### src/rtl/shifter_pkg.sv
// Shared types for the pipelined GRS mantissa shifter: shift mode, the
// {guard, round, sticky} triple and the barrel-level count helper.
package shifter_pkg;

    typedef enum logic {
        MODE_ALIGN = 1'b0,
        MODE_NORM  = 1'b1
    } mode_e;

    typedef struct packed {
        logic g;
        logic r;
        logic s;
    } grs_t;

    // One barrel level per bit of shift needed to clear {mant, G, R} entirely.
    function automatic int calc_levels(input int mant_width);
        return $clog2(mant_width + 3);
    endfunction

endpackage

### src/rtl/pipelined_grs_shifter_lzc.sv
// Combinational leading-zero counter; an all-zero input counts as WIDTH.
module lzc #(
    parameter int WIDTH = 24
) (
    input  logic [WIDTH-1:0]           value,
    output logic [$clog2(WIDTH+1)-1:0] count
);

    localparam int CNT_W = $clog2(WIDTH + 1);

    always_comb begin
        count = CNT_W'(WIDTH);
        for (int i = 0; i < WIDTH; i++) begin
            if (value[i]) begin
                count = CNT_W'(WIDTH - 1 - i);
            end
        end
    end

endmodule

### src/rtl/pipelined_grs_shifter.sv
// Pipelined mantissa shifter: align (right shift, exact sticky) or normalise
// (left shift by capped leading-zero count), barrel levels spread over PIPE_DEPTH stages.
module pipelined_grs_shifter
    import shifter_pkg::*;
#(
    parameter int MANT_WIDTH  = 24,
    parameter int SHIFT_WIDTH = 8,
    parameter int PIPE_DEPTH  = 2
) (
    input  logic                   clk,
    input  logic                   rst,
    input  logic                   in_valid,
    output logic                   in_ready,
    input  logic                   in_mode,
    input  logic [MANT_WIDTH-1:0]  in_mant,
    input  logic [2:0]             in_grs,
    input  logic [SHIFT_WIDTH-1:0] in_shamt,
    output logic                   out_valid,
    input  logic                   out_ready,
    output logic [MANT_WIDTH-1:0]  out_mant,
    output logic [2:0]             out_grs,
    output logic [SHIFT_WIDTH-1:0] out_shamt,
    output logic                   out_zero
);

    localparam int EXT_W   = MANT_WIDTH + 2;
    localparam int LEVELS  = calc_levels(MANT_WIDTH);
    localparam int LZ_W    = $clog2(MANT_WIDTH + 1);
    localparam int BASE_L  = LEVELS / PIPE_DEPTH;
    localparam int EXTRA_L = LEVELS % PIPE_DEPTH;

    typedef struct packed {
        logic [MANT_WIDTH-1:0]  mant;
        grs_t                   grs;
        logic [LEVELS-1:0]      rem;
        mode_e                  mode;
        logic                   zero;
        logic [SHIFT_WIDTH-1:0] eff;
    } stage_t;

    // First barrel level owned by stage k; earlier stages absorb the leftover levels.
    function automatic int lvl_lo(input int k);
        return k * BASE_L + ((k < EXTRA_L) ? k : EXTRA_L);
    endfunction

    // Any align shift of EXT_W or more empties {mant, G, R}; clamp so it fits the barrel.
    function automatic logic [LEVELS-1:0] sat_align_shift(input logic [SHIFT_WIDTH-1:0] sh);
        if (sh >= SHIFT_WIDTH'(EXT_W)) begin
            return LEVELS'(EXT_W);
        end
        return sh[LEVELS-1:0];
    endfunction

    function automatic stage_t shift_levels(input stage_t d, input int lo, input int hi);
        stage_t           q;
        logic [EXT_W-1:0] ext;
        logic [EXT_W-1:0] lost;
        logic             sticky;
        q      = d;
        ext    = {d.mant, d.grs.g, d.grs.r};
        lost   = '0;
        sticky = d.grs.s;
        for (int l = 0; l < LEVELS; l++) begin
            if (l >= lo && l < hi && d.rem[l]) begin
                if (d.mode == MODE_NORM) begin
                    ext = ext << (1 << l);
                end else begin
                    lost   = ext & ~({EXT_W{1'b1}} << (1 << l));
                    sticky = sticky | (|lost);
                    ext    = ext >> (1 << l);
                end
            end
        end
        q.mant = ext[EXT_W-1:2];
        q.grs  = {ext[1], ext[0], sticky};
        return q;
    endfunction

    logic                   adv;
    logic [LZ_W-1:0]        lz;
    logic [SHIFT_WIDTH-1:0] lz_ext;
    stage_t                 s0;
    stage_t                 nxt    [PIPE_DEPTH];
    stage_t                 pipe_p [PIPE_DEPTH];
    logic                   vld_p  [PIPE_DEPTH];

    lzc #(
        .WIDTH (MANT_WIDTH)
    ) u_lzc (
        .value (in_mant),
        .count (lz)
    );

    // Stage 0: effective shift and zero flag, ahead of the first register
    always_comb begin
        lz_ext  = SHIFT_WIDTH'(lz);
        s0      = '0;
        s0.mant = in_mant;
        s0.grs  = in_grs;
        s0.mode = mode_e'(in_mode);
        s0.zero = (in_mant == '0) && (in_grs == 3'b000);
        if (in_mode) begin
            s0.eff = (lz_ext < in_shamt) ? lz_ext : in_shamt;
            s0.rem = s0.eff[LEVELS-1:0];
        end else begin
            s0.eff = in_shamt;
            s0.rem = sat_align_shift(in_shamt);
        end
    end

    assign nxt[0] = shift_levels(s0, lvl_lo(0), lvl_lo(1));

    for (genvar k = 1; k < PIPE_DEPTH; k++) begin : g_stage
        // Stage k: remaining barrel levels on the registered payload of stage k-1
        assign nxt[k] = shift_levels(pipe_p[k-1], lvl_lo(k), lvl_lo(k + 1));
    end

    assign adv      = !out_valid || out_ready;
    assign in_ready = adv;

    always_ff @(posedge clk or posedge rst) begin
        if (rst) begin
            for (int k = 0; k < PIPE_DEPTH; k++) begin
                pipe_p[k] <= '0;
                vld_p[k]  <= 1'b0;
            end
        end else if (adv) begin
            vld_p[0] <= in_valid;
            for (int k = 1; k < PIPE_DEPTH; k++) begin
                vld_p[k] <= vld_p[k-1];
            end
            for (int k = 0; k < PIPE_DEPTH; k++) begin
                pipe_p[k] <= nxt[k];
            end
        end
    end

    // Output boundary: last register stage drives the result ports
    assign out_valid = vld_p[PIPE_DEPTH-1];
    assign out_mant  = pipe_p[PIPE_DEPTH-1].mant;
    assign out_grs   = pipe_p[PIPE_DEPTH-1].grs;
    assign out_shamt = pipe_p[PIPE_DEPTH-1].eff;
    assign out_zero  = pipe_p[PIPE_DEPTH-1].zero;

endmodule

### config.mk
export PLATFORM = ihp-sg13g2
export DESIGN_NAME = pipelined_grs_shifter
export DESIGN_NICKNAME = d
export VERILOG_FILES = /design/src/rtl/shifter_pkg.sv /design/src/rtl/pipelined_grs_shifter_lzc.sv /design/src/rtl/pipelined_grs_shifter.sv
export SDC_FILE = /design/constraint.sdc
export NUM_CORES = 1
export LEC_CHECK = 0
export BUFFER_PORTS_ARGS = -buffer_cell sg13g2_buf_2
export CORE_MARGIN = 20
export CORE_UTILIZATION = 40
export DETAILED_ROUTE_END_ITERATION = 7
export GPL_TIMING_DRIVEN = 0
export PLACE_DENSITY = 0.62
export SYNTH_ARGS = -nofsm -noshare
export SYNTH_HDL_FRONTEND = slang
export SYNTH_SLANG_ARGS = --single-unit
### constraint.sdc
create_clock -name clk -period 2.1 [get_ports clk]
set_input_delay 0.105 -clock clk [delete_from_list [all_inputs] [get_ports clk]]
set_output_delay 0.105 -clock clk [all_outputs]
set_load 0.01 [all_outputs]
### ihp-sg13g2_excerpts/config.mk
# Some lines of ihp-sg13g2/config.mk
# The design's config.mk overrides what is set with ?=.
export DONT_USE_CELLS += \
sg13g2_lgcp_1 \
sg13g2_sighold \
sg13g2_slgcp_1 \
sg13g2_dfrbp_2
export MIN_ROUTING_LAYER    ?= Metal2
export MAX_ROUTING_LAYER    ?= Metal5
### ihp-sg13g2_excerpts/tech.lef
# Some lines of ihp-sg13g2/lef/sg13g2_tech.lef
LAYER Metal2
  TYPE ROUTING ;
  DIRECTION VERTICAL ;
  PITCH 0.48 ;
  WIDTH 0.20 ;
END Metal2
LAYER Metal3
  TYPE ROUTING ;
  DIRECTION HORIZONTAL ;
  PITCH 0.42 ;
  WIDTH 0.20 ;
END Metal3
LAYER Metal4
  TYPE ROUTING ;
  DIRECTION VERTICAL ;
  PITCH 0.48 ;
  WIDTH 0.20 ;
END Metal4
LAYER Metal5
  TYPE ROUTING ;
  DIRECTION HORIZONTAL ;
  PITCH 0.42 ;
  WIDTH 0.20 ;
END Metal5
# Some lines of ihp-sg13g2/lef/sg13g2_stdcell.lef
SITE CoreSite
  CLASS CORE ;
  SIZE 0.48 BY 3.78 ;
END CoreSite
### ihp-sg13g2_excerpts/setRC.tcl
# Some lines of ihp-sg13g2/setRC.tcl
# Resistance in kohm and capacitance in pF, per um of wire. Final timing uses extracted values instead.
set_layer_rc -layer Metal2 -resistance 2.53519E-03 -capacitance 1.69121E-04
set_layer_rc -layer Metal3 -resistance 1.54329E-03 -capacitance 1.82832E-04
set_layer_rc -layer Metal4 -resistance 6.31424E-04 -capacitance 1.66454E-04
set_layer_rc -layer Metal5 -resistance 6.84051E-04 -capacitance 8.57431E-05
set_wire_rc -signal -resistance 2.07259E-03 -capacitance 1.73072E-04
set_wire_rc -clock -resistance 2.48603E-03 -capacitance 1.44812E-04
### ihp-sg13g2_excerpts/cells.lib
/* Parts of the Liberty data used for synthesis and timing (excerpt, values as in the source).
   Cells: for some kinds of gate, the type with the most total area after synthesis of run 1. It
   also covers part of the worst setup path after layout of run 1. Delay tables are given for some
   arcs of that path. Where several tables fit an arc's edges, the slowest sets its delay; tables
   that set no delay on this path are left out. Further tables are examples, with their first few
   index points only. Everything else is left out. */
/* ihp-sg13g2/lib/sg13g2_stdcell_typ_1p20V_25C.lib */
library (sg13g2_stdcell_typ_1p20V_25C) {
  delay_model : table_lookup;
  capacitive_load_unit (1,pf);
  leakage_power_unit : "1pW";
  time_unit : "1ns";
  voltage_unit : "1V";
  input_threshold_pct_fall : 50;
  input_threshold_pct_rise : 50;
  nom_temperature : 25;
  nom_voltage : 1.2;
  output_threshold_pct_fall : 50;
  output_threshold_pct_rise : 50;
  slew_lower_threshold_pct_fall : 20;
  slew_lower_threshold_pct_rise : 20;
  slew_upper_threshold_pct_fall : 80;
  slew_upper_threshold_pct_rise : 80;
  operating_conditions (sg13g2_stdcell_typ_1p20V_25C) {
    process : 1;
    temperature : 25;
    voltage : 1.2;
  }
  lu_table_template (TIMING_DELAY_7x7ds1) {
    variable_1 : input_net_transition;
    variable_2 : total_output_net_capacitance;
  }
  power_lut_template (passive_POWER_7x1ds1) {
    variable_1 : input_transition_time;
  }
  cell (sg13g2_a21o_1) {
    area : 12.7008;
    pin (X) {
      direction : "output";
      function : "((A1*A2)+B1)";
      max_capacitance : 0.3;
      timing () {
        related_pin : "A1";
        timing_sense : positive_unate;
        timing_type : combinational;
        when : "!B1";
        cell_fall (TIMING_DELAY_7x7ds1) {
          index_1 ("0.0186, 0.0966, 0.174, 0.3294, 0.6408, 1.263, 2.5074");
          index_2 ("0.001, 0.0234, 0.039, 0.0648, 0.108, 0.18, 0.3");
          values ( \
            "0.0920313, 0.15567, 0.191379, 0.249237, 0.345431, 0.50541, 0.771917", \
            "0.121914, 0.18623, 0.222115, 0.27992, 0.376049, 0.536137, 0.802504", \
            "0.142003, 0.208081, 0.244239, 0.302252, 0.39852, 0.558587, 0.824769", \
            "0.171254, 0.24099, 0.277612, 0.336056, 0.432499, 0.592608, 0.85904", \
            "0.209216, 0.28636, 0.324124, 0.382978, 0.479533, 0.63979, 0.906487", \
            "0.254496, 0.345753, 0.386177, 0.447115, 0.543385, 0.703412, 0.970003", \
            "0.310362, 0.422948, 0.468375, 0.53322, 0.633791, 0.795325, 1.06228" \
          );
        }
      }
    }
    pin (A1) {
      direction : "input";
      capacitance : 0.00271758;
    }
    pin (A2) {
      direction : "input";
      capacitance : 0.00280734;
    }
    pin (B1) {
      direction : "input";
      capacitance : 0.00263163;
    }
  }
  cell (sg13g2_a22oi_1) {
    area : 10.8486;
    cell_leakage_power : 138.865;
    pin (Y) {
      direction : "output";
      function : "!((A1*A2)+(B1*B2))";
      max_capacitance : 0.3;
    }
    pin (A1) {
      direction : "input";
      capacitance : 0.00310361;
    }
    pin (A2) {
      direction : "input";
      capacitance : 0.00309569;
    }
    pin (B1) {
      direction : "input";
      capacitance : 0.00303787;
    }
    pin (B2) {
      direction : "input";
      capacitance : 0.00301539;
    }
  }
  cell (sg13g2_buf_1) {
    area : 7.2576;
    cell_leakage_power : 110.317;
    pin (X) {
      direction : "output";
      function : "A";
      max_capacitance : 0.3;
    }
    pin (A) {
      direction : "input";
      capacitance : 0.00226339;
    }
  }
  cell (sg13g2_buf_8) {
    area : 23.5872;
    pin (X) {
      direction : "output";
      function : "A";
      max_capacitance : 2.4;
      timing () {
        related_pin : "A";
        timing_sense : positive_unate;
        timing_type : combinational;
        cell_rise (TIMING_DELAY_7x7ds1) {
          index_1 ("0.0186, 0.0966, 0.174, 0.3294, 0.6408, 1.263, 2.5074");
          index_2 ("0.001, 0.1872, 0.312, 0.5184, 0.864, 1.44, 2.4");
          values ( \
            "0.0558704, 0.128711, 0.172578, 0.244419, 0.365035, 0.565099, 0.898737", \
            "0.0936785, 0.167695, 0.211413, 0.283443, 0.403843, 0.604508, 0.938082", \
            "0.118276, 0.194256, 0.23788, 0.309986, 0.430223, 0.630608, 0.964049", \
            "0.153844, 0.234287, 0.277558, 0.348997, 0.468887, 0.668695, 1.00243", \
            "0.202884, 0.292883, 0.335451, 0.406911, 0.526009, 0.725633, 1.05896", \
            "0.269509, 0.377137, 0.419155, 0.489546, 0.608051, 0.806617, 1.13888", \
            "0.359444, 0.487487, 0.536873, 0.606497, 0.725066, 0.923544, 1.25452" \
          );
        }
      }
    }
    pin (A) {
      direction : "input";
      capacitance : 0.00856578;
    }
  }
  cell (sg13g2_dfrbpq_1) {
    area : 48.9888;
    cell_leakage_power : 510.516;
    pin (Q) {
      direction : "output";
      function : "IQ";
      max_capacitance : 0.3;
    }
    pin (CLK) {
      direction : "input";
      capacitance : 0.00276968;
      internal_power () {
        rise_power (passive_POWER_7x1ds1) {
          index_1 ("0.0186, 0.0966");
          values ( \
            "0.0110468, 0.0106605" \
          );
        }
      }
    }
    pin (D) {
      direction : "input";
      capacitance : 0.00141962;
    }
    pin (RESET_B) {
      direction : "input";
      capacitance : 0.00508666;
    }
    ff (IQ,IQN) {
      clear : "RESET_B'";
      clocked_on : "CLK";
      next_state : "D";
    }
  }
  cell (sg13g2_nor2_1) {
    area : 7.2576;
    cell_leakage_power : 82.9235;
    pin (Y) {
      direction : "output";
      function : "!(A+B)";
      max_capacitance : 0.3;
    }
    pin (A) {
      direction : "input";
      capacitance : 0.00304068;
    }
    pin (B) {
      direction : "input";
      capacitance : 0.00291906;
    }
  }
  cell (sg13g2_o21ai_1) {
    area : 9.072;
    cell_leakage_power : 126.64;
    pin (Y) {
      direction : "output";
      function : "!((A1+A2)*B1)";
      max_capacitance : 0.3;
    }
    pin (A1) {
      direction : "input";
      capacitance : 0.00337155;
    }
    pin (A2) {
      direction : "input";
      capacitance : 0.0033406;
    }
    pin (B1) {
      direction : "input";
      capacitance : 0.00320963;
    }
  }
  cell (sg13g2_or4_1) {
    area : 14.5152;
    pin (X) {
      direction : "output";
      function : "(A+B+C+D)";
      max_capacitance : 0.3;
      timing () {
        related_pin : "C";
        timing_sense : positive_unate;
        timing_type : combinational;
        cell_fall (TIMING_DELAY_7x7ds1) {
          index_1 ("0.0186, 0.0966, 0.174, 0.3294, 0.6408, 1.263, 2.5074");
          index_2 ("0.001, 0.0234, 0.039, 0.0648, 0.108, 0.18, 0.3");
          values ( \
            "0.166238, 0.252877, 0.294672, 0.356589, 0.454799, 0.615515, 0.882243", \
            "0.191865, 0.279143, 0.320768, 0.382448, 0.481033, 0.642073, 0.908289", \
            "0.213231, 0.301363, 0.343039, 0.405562, 0.50387, 0.664672, 0.931329", \
            "0.247228, 0.338341, 0.380683, 0.443769, 0.542969, 0.704174, 0.971078", \
            "0.297217, 0.393971, 0.437515, 0.501449, 0.600507, 0.762731, 1.03029", \
            "0.365647, 0.474943, 0.520786, 0.586176, 0.686071, 0.84759, 1.11574", \
            "0.463388, 0.592386, 0.643482, 0.712625, 0.816076, 0.978397, 1.24595" \
          );
        }
      }
    }
    pin (A) {
      direction : "input";
      capacitance : 0.00258785;
    }
    pin (B) {
      direction : "input";
      capacitance : 0.00249715;
    }
    pin (C) {
      direction : "input";
      capacitance : 0.00246439;
    }
    pin (D) {
      direction : "input";
      capacitance : 0.00238229;
    }
  }
}
---- Yosys cells after proc, flatten, opt, wreduce, memory -nomap -nowiden ----
Cells that the tools add are included.
cells by class
  $lt $le $gt $ge ......................... 2
  multiplexer cells ....................... 51
  bitwise gates (word level) .............. 5
  reductions and logical operators ........ 9
operator list
  kind                                                                number
  2-to-1 mux 26 bit                                                   10
  2-to-1 mux 5 bit                                                    19
  2-to-1 mux 4 bit                                                    8
  logical NOT 24 bit                                                  1
  2-to-1 mux 8 bit                                                    2
  OR reduction 16 bit                                                 1
  2-to-1 mux 1 bit                                                    12
  greater-or-equal comparator 8 x 5 -> 1 bit (second input constant)  1
  < comparator 5 x 8 -> 1 bit                                         1
  OR reduction 8 bit                                                  1
  OR 1 bit                                                            5
  OR reduction 4 bit                                                  1
  logical NOT 3 bit                                                   1
  OR reduction 2 bit                                                  1
  logical AND 1 bit                                                   1
  logical NOT 1 bit                                                   1
  logical OR 1 bit                                                    1
word-level totals
  flip-flop bits (word level) ............. 80
  input bits .............................. 40
  logic and storage cells ................. 83

---- Logic depth before layout (Yosys ltp) ----
Gate-level depths: netlist of run 1.
  word-level depth ........................ 35
  mapped depth ............................ 16
  mapped depth without buffers ............ 11

---- Cells and area by module ----
Synthesis of run 1 repeated with hierarchy kept, for this count alone.
second synthesis, totals
  cell total of the unflattened synthesis .. 884
  area total of the unflattened synthesis .. 11297.8 sq um
by module, submodules not included
  module                 times used  cells each  area an instance (sq um)  seq. area each (sq um)
  pipelined_grs_shifter  1           834         10831.5                   3772.1
  lzc                    1           50          466.3                     0.0

---- Least setup slack after synthesis of run 1 ----
Ideal clock, no wire load.
  path type ............................... input to register
  start ................................... input port in_mant[8]
  end ..................................... register pipe_p[61] in the netlist's numbering
  library setup time ...................... 0.123 ns
  data arrival time ....................... 1.911 ns
  data required time ...................... 1.977 ns
  slack ................................... 0.066 ns
  stages .................................. 15
  path buffers ............................ 5
  cells stage by stage .................... buf_8 > nor4_2 > nand4_1 > buf_4 > a221oi_1 > a21o_1 > a221oi_1 > buf_4 > buf_16 > buf_16 > nand4_1 > nand3_1 > a221oi_1 > a22oi_1 > a21oi_1
between the ends
  word-level cells in the longest chain between the ends .. 24
ends and longest elaborated chain
  what                             RTL line                         text
  start, declared                  pipelined_grs_shifter.sv:15      input logic [MANT_WIDTH-1:0] in_mant,
  2-to-1 mux 5 bit (16 in series)  pipelined_grs_shifter_lzc.sv:14  if (value[i]) begin
  < comparator 5 x 8 -> 1 bit      pipelined_grs_shifter.sv:103     s0.eff = (lz_ext < in_shamt) ? lz_ext : in_shamt;
  2-to-1 mux 8 bit                 pipelined_grs_shifter.sv:103
  2-to-1 mux 5 bit                 pipelined_grs_shifter.sv:102     if (in_mode) begin
  2-to-1 mux 26 bit                pipelined_grs_shifter.sv:64      if (l >= lo && l < hi && d.rem[l]) begin
  2-to-1 mux 26 bit                pipelined_grs_shifter.sv:65      if (d.mode == MODE_NORM) begin
  2-to-1 mux 26 bit                pipelined_grs_shifter.sv:64
  2-to-1 mux 26 bit                pipelined_grs_shifter.sv:65
  2-to-1 mux 26 bit *              pipelined_grs_shifter.sv:64
  end signal, assigned by index    pipelined_grs_shifter.sv:133     pipe_p[k] <= nxt[k];
  end, declared                    pipelined_grs_shifter.sv:84      stage_t pipe_p [PIPE_DEPTH];
Mark *: on every way between the ends. The rest lies on a longest branch, timed or not.
A chain may end at the register's enable or synchronous reset.

---- Final worst setup path of run 1 ----
  start ................................... input port in_mant[18]
  end ..................................... register pipe_p[75] in the netlist's numbering
between the ends
  word-level cells in the longest chain between the ends .. 14
ends and longest elaborated chain
  what                            RTL line
  2-to-1 mux 5 bit (6 in series)  pipelined_grs_shifter_lzc.sv:14
  < comparator 5 x 8 -> 1 bit     pipelined_grs_shifter.sv:103
  2-to-1 mux 8 bit                pipelined_grs_shifter.sv:103
  2-to-1 mux 5 bit                pipelined_grs_shifter.sv:102
  2-to-1 mux 26 bit               pipelined_grs_shifter.sv:64
  2-to-1 mux 26 bit               pipelined_grs_shifter.sv:65
  2-to-1 mux 26 bit               pipelined_grs_shifter.sv:64
  2-to-1 mux 26 bit               pipelined_grs_shifter.sv:65
  2-to-1 mux 26 bit *             pipelined_grs_shifter.sv:64
Marks and branches as above.

---- The excerpt's cells in the synthesized netlist of run 1 ----
instances and area
  library cell                   number  area of all instances (sq um)
  dfrbpq_1                       77      3772.1
  a22oi_1                        79      857.0
  buf_1                          96      696.7
  o21ai_1                        75      680.4
  nor2_1                         79      573.4
  a21o_1                         35      444.5
  buf_8                          7       165.1
  or4_1                          5       72.6
  types not in the excerpt (25)  458     4463.4
  total                          911     11725.3

---- Worst setup path after layout of run 1, arc by arc ----
Loads are pin plus wire capacitance. Wire resistance can move a delay away from a plain table lookup.
launch
  path type ............................... input to register
  input arrival ........................... 0.1050 ns
arc by arc
  library cell  pins   edge in and out  wire delay to the input (ns)  input slew (ns)  load (pF)  arc delay (ns)  output arrival (ns)
  buf_2         A->X   fall->fall       0.0000                        0.0001           0.0373     0.1004          0.2055
  or4_1         C->X   fall->fall       0.0003                        0.0687           0.0248     0.2731          0.4789
  o21ai_1       A2->Y  fall->rise       0.0005                        0.1080           0.0076     0.1396          0.6191
  a21o_1        B1->X  rise->rise       0.0001                        0.1165           0.0063     0.1085          0.7277
  a221oi_1      B1->Y  rise->fall       0.0001                        0.0400           0.0055     0.0741          0.8018
  buf_2         A->X   fall->fall       0.0001                        0.0819           0.0232     0.1206          0.9225
  a21o_1        A1->X  fall->fall       0.0003                        0.0485           0.0102     0.1295          1.0523
  a221oi_1      A2->Y  fall->rise       0.0001                        0.0472           0.0055     0.1699          1.2223
  buf_4         A->X   rise->rise       0.0000                        0.1366           0.0275     0.1500          1.3724
  buf_8         A->X   rise->rise       0.0002                        0.0471           0.0240     0.0786          1.4512
  buf_16        A->X   rise->rise       0.0004                        0.0262           0.0302     0.0654          1.5170
  buf_16        A->X   rise->rise       0.0004                        0.0216           0.0448     0.0659          1.5833
  a21o_1        A1->X  rise->rise       0.0001                        0.0247           0.0128     0.1206          1.7039
  nand3_1       C->Y   rise->fall       0.0001                        0.0643           0.0156     0.1625          1.8666
  a221oi_1      A2->Y  fall->rise       0.0003                        0.1554           0.0147     0.2883          2.1551
  buf_1         A->X   rise->rise       0.0004                        0.2434           0.0054     0.1301          2.2857
  a22oi_1       B1->Y  rise->fall       0.0001                        0.0392           0.0043     0.0603          2.3460
  o21ai_1       B1->Y  fall->rise       0.0000                        0.0733           0.0021     0.0474          2.3934
end of the path
  data arrival time ....................... 2.3934 ns
  data required time ...................... 2.2613 ns
  slack ................................... -0.1321 ns

==> results of run 1 <==
## cells by family after synthesis
kind of cell              synth area share [%]
xor gates and xnor gates                0.1238
DFF                                      32.17
and+or+nand+nor                          23.88
buffers and inverters                    13.09
AOI/OAI and AO/OA                        27.18
muxes                                    3.559
## routing by layer
layer   up-vias  part of all wire (%)
Metal5        -                  0.36
Metal1     3750                     -
Metal2     3706                    46
Metal3      489                    44
Metal4       26                   9.4
## repair_timing
| action | in CTS | in global routing |
|---|---|---|
| hold buffers | 3 | 0 |
| setup endpoints to repair | 29 | 30 |
| gates resized for setup | 57 | 43 |
| setup buffers | 74 | 30 |
| pin swaps | 56 | 74 |
| endpoints found under the hold margin | 3 | 0 |
## power by group through the flow
| stage | combinational, mW | clock, mW | sequential, mW |
|---|---|---|---|
| 6_report | 1.39 | 1.63 | 2.46 |
| 5_1_grt | 1.51 | 1.70 | 2.49 |
| 4_1_cts | 1.32 | 1.64 | 2.47 |
| 3_5_place_dp | 1.23 | 0 | 2.48 |
| 3_3_place_gp | 1.18 | 0 | 2.49 |
| 2_1_floorplan | 0.788 | 0 | 2.43 |
## worst max-delay path by stage
| stage | end | startpoint | cells after the start |
|---|---|---|---|
| 3_3_place_gp | pipe_p[59] | in_mant[12] | 14 |
| 2_1_floorplan | pipe_p[61] | in_mant[8] | 15 |
| 5_1_grt | pipe_p[67] | in_mant[8] | 19 |
| 3_5_place_dp | pipe_p[67] | in_mant[9] | 18 |
| 4_1_cts | pipe_p[77] | in_mant[9] | 21 |
| 6_report | pipe_p[75] | in_mant[18] | 18 |
## cell usage after synthesis, types with 5 or more instances
library cell,count
nand3_1,45
or2_1,8
a21oi_1,88
buf_1,96
nor2b_1,16
a21o_1,35
nand4_1,12
or4_1,5
a221oi_1,24
nand2_1,74
nor4_1,11
and2_1,13
o21ai_1,75
mux2_1,23
dfrbpq_1,77
inv_1,58
buf_2,15
nor2_1,79
buf_8,7
buf_4,9
a22oi_1,79
nor3_1,16
nor4_2,6
nand2b_1,19
## metrics by stage
| step | setup slack (ns) | util [%] | std cells | power (mW) | setup TNS (ns) |
|---|---|---|---|---|---|
| finish | -0.1321 | 52.94 | 1161 | 5.485 | -1.780 |
| global placement | -0.4614 | 43.09 | 968 | 3.664 | -16.12 |
| floorplan | 0.06613 | - | 911 | 3.220 | 0 |
| CTS | -0.02150 | 51.20 | 1138 | 5.428 | -0.03688 |
| detailed placement | -1.017 | 45.03 | 1044 | 3.712 | -26.08 |
| global route | -0.2235 | 52.94 | 1161 | 5.708 | -4.674 |
## state kept, by name (all words and copies together) (netlist names)
signal and cells:
out_zero 1, out_grs 3, out_mant 24, vld_p 1, pipe_p 27, out_shamt 8
nxt 12, out_valid 1
## cells in the final DEF, fill, tap and decap left out, drive strengths merged, types with 5 or more instances in the layout
cell,n
o21ai,75
nor2,79
or4,5
a221oi,24
a22oi,79
nor4,17
a21o,36
nand4,12
nand2b,19
dfrbpq,77
nor3,16
mux2,23
and2,13
inv,61
or2,8
nor2b,16
buf,373
nand2,77
a21oi,91
nand3,45
## final cells by class
type	instances	share of cell area, %
sequential	77	25.07
inverter	58	2.098
clock inverter	3	0.1085
buffer	128	9.081
timing repair buffer	231	15.26
multi-input combinational	647	43.40
clock buffer	17	4.981
## critical path, delay by kind of cell
family / cells / cell delay, ns
AO/OA/AOI/OAI: 9 / 1.14
buffers and inverters: 7 / 0.72
AND/OR/NAND/NOR: 2 / 0.43
==> run summary, run 1 <==
Period utilization -> 106.3%
Leak -> 924.9 nW
Worst Path Required -> 2.26 ns
Metal3 usage -> 16.88%
Metal2 GRT Util -> 25.98%
Die area -> 44620 µm²
Power Dens Cells -> 364.6 nW/µm²
FP Rows -> 44
Seq/Total Area, Yosys -> 32.17%
Status -> finished, violations left
HP Class -> primary input to flip-flop
Final hold vios -> 0
Fmax achieved -> 448.0 MHz
Slew @ Worst Pin -> 0.6462 ns
RR Endpoint -> out_grs[0]
R2R depth -> 11
Post-Syn Nets -> 951
Largest net degree at the start of global routing -> 17
Initial Utilization -> 41.27%
CTS Sinks -> 77
Detailed Route WL -> 36.44 mm
Clk slew on worst S/H paths -> 0.03 ns
Clock Skew -> 0.009613 ns
DR vias/cell -> 6.866
First-pass GRT wire length -> 54.23 mm
Reg power frac -> 44.9%
Layout area overhead -> 28.28%
Final worst slack -> -0.1321 ns
Min-Delay Endpoint -> nxt[8]
Hold Path Stages -> 3
DP HPWL -> 28.36 mm
Crit. End Element -> flip-flop
Share of cells above drive strength 1 -> 15.50%
Syn. warnings -> 1
Final GP Congestion -> 0.5793
Internal power -> 4.091 mW
Number of CTS-inserted buffers -> 17
Layout net count -> 1200
Max-fanout violation count -> 1
VDD IR max -> 0.003957 V
Total GRT Usage -> 10.63%
Max stage delay on crit path -> 0.29 ns
Final-report setup violation count -> 27
Avg WL per Cell -> 31.39 µm
Largest cells by area after synthesis -> dfrbpq_1 (32%), a22oi_1 (7.3%), a21oi_1 (6.8%)
Min cycle time layout -> 2.232 ns
Register area -> 3772 µm²
Worst R2R Setup Slack -> 0.32 ns
Reg2reg start -> nxt[9]
Die X -> 211.2 µm
Final Max Slew Viols -> 0
Wire length on Metal2 -> 16.78 mm
Failing checks -> fanout limit, setup timing
Worst setup SP type -> primary input
Net switching power -> 1.393 mW
Cell area after layout -> 15050 µm²
CTS max path bufs -> 2
N_taps -> 0
Mapped Area -> 11730 µm²
Total grt overflow -> 0
Wire length on Metal4 -> 3.412 mm
Initial DRT Pass Iterations -> 5
Metal4 Track Usage GR -> 0.7537%
Post-route ant nets -> 0
Busiest grt layer -> Metal2
Iter 0 DRT Violations -> 808
Clock Latency Late Sink -> 0.30 ns
Die Height -> 211.2 µm
Core ar. -> 28420 µm²
Top cell type's share of synthesized area -> 32.17%
# port buffers -> 57
DR WL Metal3 -> 16.12 mm
Switching share of power -> 25.39%
Top-Level Pins -> 78
Ys flop type -> dfrbpq_1
Initial antenna violation count -> 0
Worst hold slack -> 0.05159 ns
Clock power frac -> 29.7%
Root buf cell -> buf_8
H-tree levels -> 4
Syn avg cell area -> 12.87 µm²
Number of diodes -> 0
Worst EP arrival -> 2.39 ns
CTS tree -> built
DP Area -> 12800 µm²
Number of global-route vias before repair -> 7675
RSZ-0062 raised after global routing -> true
CP Cell Sequence -> buf_2 > or4_1 > o21ai_1 > a21o_1 > a221oi_1 > buf_2 > a21o_1 > a221oi_1 > buf_4 > buf_8 > buf_16 > buf_16 > a21o_1 > nand3_1 > a221oi_1 > buf_1 > a22oi_1 > o21ai_1
Cell count after synthesis -> 911
Synth area leader -> dfrbpq_1
Crit Path Max Fanout -> 8
Drt drc -> 0
FF+latch count, synth -> 77
CP max-delay cell -> a221oi_1
Max cap viols -> 0
Slew Limit Headroom -> 74.23%
Via count -> 7971
Area occupied by multi-input gates -> 6530 µm²
Netlist cell types -> 33
Logic gate share of total power -> 25.4%
Critical path class -> primary input to flip-flop
Hold path start -> in_grs[0]
Layout filler cell count -> 1710
Note: power is estimated with default switching activity, not from simulation.
==> run 2, diff against run 1 <==
--- a/config.mk
+++ b/config.mk
@@ -9,7 +9,7 @@
 export CORE_MARGIN = 20
 export CORE_UTILIZATION = 40
 export DETAILED_ROUTE_END_ITERATION = 7
-export GPL_TIMING_DRIVEN = 0
+export GPL_TIMING_DRIVEN = 1
 export PLACE_DENSITY = 0.62
 export SYNTH_ARGS = -nofsm -noshare
 export SYNTH_HDL_FRONTEND = slang
==> run 2 against run 1 <==
Compared with the run above: the run ends with fanout limit unresolved; setup slack better by 0.20 ns; routed wire length is 15% lower; cell area is 6.4% lower; core utilization is 3.4 points lower; first-iteration DRC count is 33% lower; combinational power is 14% lower; via count is 6.9% lower; maximum frequency is 10% higher; sequential power hardly changed; global-route usage is 1.4 points lower; clock power hardly changed.
==> run summary, run 2 (synthesized netlist as in run 1, its figures left out) <==
Number of global-route vias before repair -> 7264 (was 7675)
Total power -> 5.276 mW (was 5.485 mW)
Cell area after layout -> 14090 µm² (was 15050 µm²)
DP HPWL -> 26.06 mm (was 28.36 mm)
R2R depth -> 9 (was 11)
Share of cells above drive strength 1 -> 14.51% (was 15.50%)
Failing checks -> fanout limit (was fanout limit, setup timing)
CTS Sinks -> 77 (unchanged)
Final GP Congestion -> 0.5690 (was 0.5793)
Max cap viols -> 0 (unchanged)
Commonest non-fill, non-tap cell in the layout -> buf_1 (unchanged)
Root buf cell -> buf_8 (unchanged)
Post-route ant nets -> 0 (unchanged)
VDD IR max -> 0.008450 V (was 0.003957 V)
First-pass GRT wire length -> 48.07 mm (was 54.23 mm)
Drt drc -> 0 (unchanged)
Iter 0 DRT Violations -> 543 (was 808)
Hold Path Stages -> 3 (unchanged)
CP endpoint -> pipe_p[71] (was pipe_p[75])
Reg2reg start -> nxt[9] (unchanged)
Final hold vios -> 0 (unchanged)
Leak -> 965.9 nW (was 924.9 nW)
Slew @ Worst Pin -> 0.7042 ns (was 0.6462 ns)
Number of CTS-inserted buffers -> 17 (unchanged)
N_taps -> 0 (unchanged)
Total GRT Usage -> 9.228% (was 10.63%)
Avg WL per Cell -> 27.71 µm (was 31.39 µm)
Number of diodes -> 0 (unchanged)
Power Dens Cells -> 374.5 nW/µm² (was 364.6 nW/µm²)
Clk slew on worst S/H paths -> 0.03 ns (about the same)
Initial antenna violation count -> 0 (unchanged)
Die X -> 211.2 µm (unchanged)
Slew Limit Headroom -> 71.92% (was 74.23%)
Worst R2R Setup Slack -> 0.53 ns (was 0.32 ns)
Layout area overhead -> 20.11% (was 28.28%)
Max-fanout violation count -> 1 (unchanged)
# port buffers -> 77 (was 57)
Via count -> 7422 (was 7971)
Worst hold slack -> 0.01565 ns (was 0.05159 ns)
Crit. End Element -> flip-flop (unchanged)
Final Max Slew Viols -> 0 (unchanged)
Status -> finished, violations left (unchanged)
Launch point of the worst path -> in_mant[15] (was in_mant[18])
Worst setup SP type -> primary input (unchanged)
CTS tree -> built (unchanged)
Crit Path Max Fanout -> 8 (unchanged)
Max stage delay on crit path -> 0.20 ns (was 0.29 ns)
DR WL Metal3 -> 14.22 mm (was 16.12 mm)
Top-Level Pins -> 78 (unchanged)
Core ar. -> 28420 µm² (unchanged)
CP dominant cell by count -> buf_2
Clock Skew -> 0.008378 ns (was 0.009613 ns)
Min cycle time layout -> 2.030 ns (was 2.232 ns)
Biggest register -> pipe_p (unchanged)
Most frequent cells in the layout -> buf_1 (187), buf_2 (112), a21oi_1 (88) (was buf_1 (226), buf_2 (83), nor2_1 (79), a22oi_1 (79), dfrbpq_1 (77))
RR Endpoint -> out_grs[0] (unchanged)
Die area -> 44620 µm² (unchanged)
DR vias/cell -> 6.609 (was 6.866)
Worst EP arrival -> 2.18 ns (was 2.39 ns)
HP Class -> primary input to flip-flop (unchanged)
Initial Utilization -> 41.27% (unchanged)
Period utilization -> 96.67% (was 106.3%)
Layout net count -> 1162 (was 1200)
Max reg flops -> 27 (unchanged)
Worst Path Required -> 2.25 ns (was 2.26 ns)
Wire length on Metal4 -> 1.989 mm (was 3.412 mm)
Total grt overflow -> 0 (unchanged)
Fmax achieved -> 492.6 MHz (was 448.0 MHz)
DP Area -> 13270 µm² (was 12800 µm²)
Wire length on Metal2 -> 14.89 mm (was 16.78 mm)
Detailed Route WL -> 31.12 mm (was 36.44 mm)
CTS max path bufs -> 2 (unchanged)
Final-report setup violation count -> 0 (was 27)
Largest net degree at the start of global routing -> 17 (unchanged)
Die Height -> 211.2 µm (unchanged)
Critical path class -> primary input to flip-flop (unchanged)
Clock Latency Late Sink -> 0.29 ns (was 0.30 ns)
CP max-delay cell -> a221oi_1 (unchanged)
FP Rows -> 44 (unchanged)
RSZ-0062 raised after global routing -> true (unchanged)
CP Cell Sequence -> buf_2 > nor4_2 > buf_2 > nand2_2 > o21ai_1 > a221oi_1 > a21o_1 > a221oi_1 > buf_8 > buf_2 > buf_1 > a21o_1 > nand3_1 > a22oi_1 > buf_1 > nand2_1 > a22oi_1 (was buf_2 > or4_1 > o21ai_1 > a21o_1 > a221oi_1 > buf_2 > a21o_1 > a221oi_1 > buf_4 > buf_8 > buf_16 > buf_16 > a21o_1 > nand3_1 > a221oi_1 > buf_1 > a22oi_1 > o21ai_1)
Initial DRT Pass Iterations -> 5 (unchanged)
H-tree levels -> 4 (unchanged)
==> run 2: cell count changes in the layout (fill, tap and decap cells not counted), sizes merged <==
cell | previous run | this run
buf | 373 | 337
dlygate4sd3 | 3 | 1
==> run 2: repair_timing <==
| item | in CTS | in global routing |
|---|---|---|
| hold endpoints to repair | 1 | 0 |
| resized for setup | 0 | 1 |
| setup buffers | 0 | 4 |
| hold buffers | 1 | 0 |
| endpoints found under the setup margin | 0 | 24 |
==> run 2: layer usage <==
metal | global-route usage, % | vias to the layer above | share of wire, %
Metal5 | 0 | - | 0.077
Metal4 | 0.02975 | 6 | 6.4
Metal3 | 15.01 | 326 | 46
Metal2 | 22.71 | 3418 | 48
Metal1 | - | 3672 | -
==> run 2: worst min-delay path by stage <==
stage	start	slack, ns	to
final	in_shamt[5]	0.02	nxt[5]
after global routing	in_shamt[5]	0.02	nxt[5]
after CTS	in_shamt[5]	0.01	nxt[5]
after detailed placement	out_mant[21]	0.28	out_mant[21]
after global placement	out_mant[21]	0.27	out_mant[21]
after floorplan	in_shamt[5]	0.21	nxt[5]
==> run 2: where the power goes <==
group / switching [mW] / internal [mW]
registers: 0.132 / 2.34
logic: 0.684 / 0.511
clock network: 0.467 / 1.14
total: 1.28 / 3.99
==> run 2: cell type report <==
| cell class | instances | area [µm²] |
|---|---|---|
| Clock buffer | 17 | 749.3 |
| Clock inverter | 3 | 16.33 |
| Fill cell | 1761 | 14330 |
| Inverter | 58 | 315.7 |
| Multi-Input combinational cell | 647 | 6421 |
| Sequential cell | 77 | 3772 |
| Timing Repair Buffer | 321 | 2812 |
==> run 2: worst max-delay path: cells and delay by family <==
kind | cells | cell delay (ns)
buffers and inverters | 6 | 0.69
and+or+nand+nor | 4 | 0.35
AOI/OAI and AO/OA | 7 | 1.03
==> run 2: through the flow <==
step	std cells	util (%)	worst slack [ns]	TNS, ns
6_report	1123	49.57	0.06988	0
2_1_floorplan	911	-	0.06613	0
4_1_cts	1119	49.44	0.1181	0
3_5_place_dp	1098	46.69	-0.1853	-3.891
5_1_grt	1123	49.57	-0.04095	-0.1516
3_3_place_gp	1098	46.69	-0.1513	-2.873
==> run 3, diff against run 2 <==
--- a/config.mk
+++ b/config.mk
@@ -10,6 +10,7 @@
 export CORE_UTILIZATION = 40
 export DETAILED_ROUTE_END_ITERATION = 7
 export GPL_TIMING_DRIVEN = 1
+export MAX_ROUTING_LAYER = Metal4
 export PLACE_DENSITY = 0.62
 export SYNTH_ARGS = -nofsm -noshare
 export SYNTH_HDL_FRONTEND = slang
==> run 3 against run 2 <==
Compared with the run above: the flow still finishes with violations (fanout limit); largest power group unchanged; hold slack improved by 0.00055 ns; setup slack improved by 0.021 ns; first-iteration DRC count decreased by 22%; routed wire length increased by 0.22%; sequential share of layout area unchanged; count of clock-buffer cells in the layout unchanged; cell count unchanged; non-clock buffer count unchanged; die area unchanged.
==> run summary, run 3 (synthesized netlist as in run 1, its figures left out) <==
Total power -> 5.277 mW (was 5.276 mW)
Avg WL per Cell -> 27.77 µm (was 27.71 µm)
Top Family by Delay on Critical Path -> compound AO/OA/AOI/OAI gates (unchanged)
Initial antenna violation count -> 0 (unchanged)
CP max-delay cell -> a221oi_1 (unchanged)
Wire length on Metal2 -> 15.09 mm (was 14.89 mm)
Highest Signal Layer -> Metal4 (was Metal5)
Leak -> 965.9 nW (unchanged)
Period utilization -> 95.69% (was 96.67%)
TNS Setup -> 0 ns (unchanged)
Clock Skew -> 0.01220 ns (was 0.008378 ns)
Min-Delay Endpoint -> nxt[5] (unchanged)
CP Cell Sequence -> buf_2 > nor4_2 > buf_2 > nand2_2 > o21ai_1 > a221oi_1 > a21o_1 > a221oi_1 > buf_8 > buf_2 > buf_1 > a21o_1 > nand3_1 > a22oi_1 > buf_1 > nand2_1 > a22oi_1 (unchanged)
Drt drc -> 0 (unchanged)
VDD IR max -> 0.008422 V (was 0.008450 V)
Failing checks -> fanout limit (unchanged)
Worst EP arrival -> 2.16 ns (was 2.18 ns)
Biggest register -> pipe_p (unchanged)
Placed Cells -> 1098 (unchanged)
Root buf cell -> buf_8 (unchanged)
Crit. End Element -> flip-flop (unchanged)
Critical path class -> primary input to flip-flop (unchanged)
Commonest non-fill, non-tap cell in the layout -> buf_1 (unchanged)
Die area -> 44620 µm² (unchanged)
Top-Level Pins -> 78 (unchanged)
# port buffers -> 77 (unchanged)
Detailed Route WL -> 31.19 mm (was 31.12 mm)
Crit Path Max Fanout -> 8 (unchanged)
DP Area -> 13270 µm² (unchanged)
N_taps -> 0 (unchanged)
Hold Path Stages -> 3 (unchanged)
Number of CTS-inserted buffers -> 17 (unchanged)
Status -> finished, violations left (unchanged)
First-pass GRT wire length -> 48.16 mm (was 48.07 mm)
Via count -> 7400 (was 7422)
Layout net count -> 1162 (unchanged)
CP dominant cell by count -> buf_2 (unchanged)
Reg2reg start -> nxt[9] (unchanged)
DR WL Metal3 -> 14.30 mm (was 14.22 mm)
H-tree levels -> 4 (unchanged)
Number of global-route vias before repair -> 7294 (was 7264)
R2R depth -> 9 (unchanged)
Fin cells -> 1123 (unchanged)
Min cycle time layout -> 2.009 ns (was 2.030 ns)
Final hold vios -> 0 (unchanged)
Post-route ant nets -> 0 (unchanged)
Initial DRT Pass Iterations -> 4 (was 5)
Clock Latency Late Sink -> 0.30 ns (was 0.29 ns)
Die X -> 211.2 µm (unchanged)
Power Dens Cells -> 374.6 nW/µm² (was 374.5 nW/µm²)
Layout area overhead -> 20.11% (unchanged)
Initial Utilization -> 41.27% (unchanged)
Worst setup SP type -> primary input (unchanged)
Slew Limit Headroom -> 71.76% (was 71.92%)
Clk slew on worst S/H paths -> 0.03 ns (about the same)
HP Class -> primary input to flip-flop (unchanged)
Iter 0 DRT Violations -> 425 (was 543)
FP Rows -> 44 (unchanged)
Most frequent cells in the layout -> buf_1 (187), buf_2 (112), a21oi_1 (88) (unchanged)
RR Endpoint -> out_grs[0] (unchanged)
Max reg flops -> 27 (unchanged)
Share of cells above drive strength 1 -> 14.51% (unchanged)
Max cap viols -> 0 (unchanged)
DP HPWL -> 26.06 mm (unchanged)
Largest net degree at the start of global routing -> 17 (unchanged)
CTS Sinks -> 77 (unchanged)
Max-fanout violation count -> 1 (unchanged)
Cell area after layout -> 14090 µm² (unchanged)
CTS tree -> built (unchanged)
CTS max path bufs -> 2 (unchanged)
Core ar. -> 28420 µm² (unchanged)
Max stage delay on crit path -> 0.19 ns (was 0.20 ns)
Slew @ Worst Pin -> 0.7081 ns (was 0.7042 ns)
Final-report setup violation count -> 0 (unchanged)
Final Max Slew Viols -> 0 (unchanged)
Buf/Inv on CP -> 6 (unchanged)
Hold path start -> in_shamt[5] (unchanged)
DR vias/cell -> 6.589 (was 6.609)
Final GP Congestion -> 0.7105 (was 0.5690)
Number of diodes -> 0 (unchanged)
Worst Path Required -> 2.25 ns (about the same)
Worst R2R Setup Slack -> 0.52 ns (was 0.53 ns)
Fmax achieved -> 497.6 MHz (was 492.6 MHz)
Total grt overflow -> 0 (unchanged)
Total GRT Usage -> 12.79% (was 9.228%)
Die Height -> 211.2 µm (unchanged)
Wire length on Metal4 -> 1.803 mm (was 1.989 mm)
[run 3: cell counts in the layout (fill, tap and decap cells not counted)]
No cell type changed its count.
[run 3: worst max-delay path by stage]
stage	from	to	slack (ns)	depth (start not counted)
global placement	in_mant[8]	pipe_p[81]	-0.15	15
finish	in_mant[15]	pipe_p[71]	0.09	17
floorplan	in_mant[8]	pipe_p[61]	0.07	15
global route	in_mant[13]	pipe_p[60]	-0.04	18
CTS	in_mant[8]	pipe_p[71]	0.12	16
detailed placement	in_mant[8]	pipe_p[61]	-0.19	15
[run 3: stage by stage]
stage	utilization (%)	worst slack, ns	hold WS [ns]
detailed placement	46.69	-0.1853	0.2761
CTS	49.44	0.1181	0.01193
global placement	46.69	-0.1513	0.2703
global route	49.57	-0.04051	0.02034
finish	49.57	0.09050	0.01620
floorplan	-	0.06613	0.2139
[run 3: repair_timing]
item / in CTS / in global routing
endpoints found under the setup margin: 0 / 24
hold buffers: 1 / 0
gates resized for setup: 0 / 1
hold endpoints to repair: 1 / 0
setup buffers: 0 / 4
[run 3: layer usage]
metal,track usage [%],up-vias
Metal1,-,3676
Metal2,22.64,3427
Metal3,15.04,297
Metal4,0.02975,0
Metal5,-,-
[run 3: layout make-up]
type	count	area (µm²)
clock buffers	17	749.3
repair buffers	321	2812
fillers	1761	14330
clock inverters	3	16.33
inverters	58	315.7
multi-input cells	647	6421
flip-flops and latches	77	3772
[run 3: power breakdown]
part / internal (mW) / switching, mW
Clock: 1.14 / 0.467
Sequential: 2.34 / 0.131
Combinational: 0.511 / 0.686
[run 3: tightest hold or removal path, delay by kind of cell]
family / cells / cell delay, ns
compound gates: 1 / 0.05
buf+inv: 1 / 0.06
simple gates: 1 / 0.05
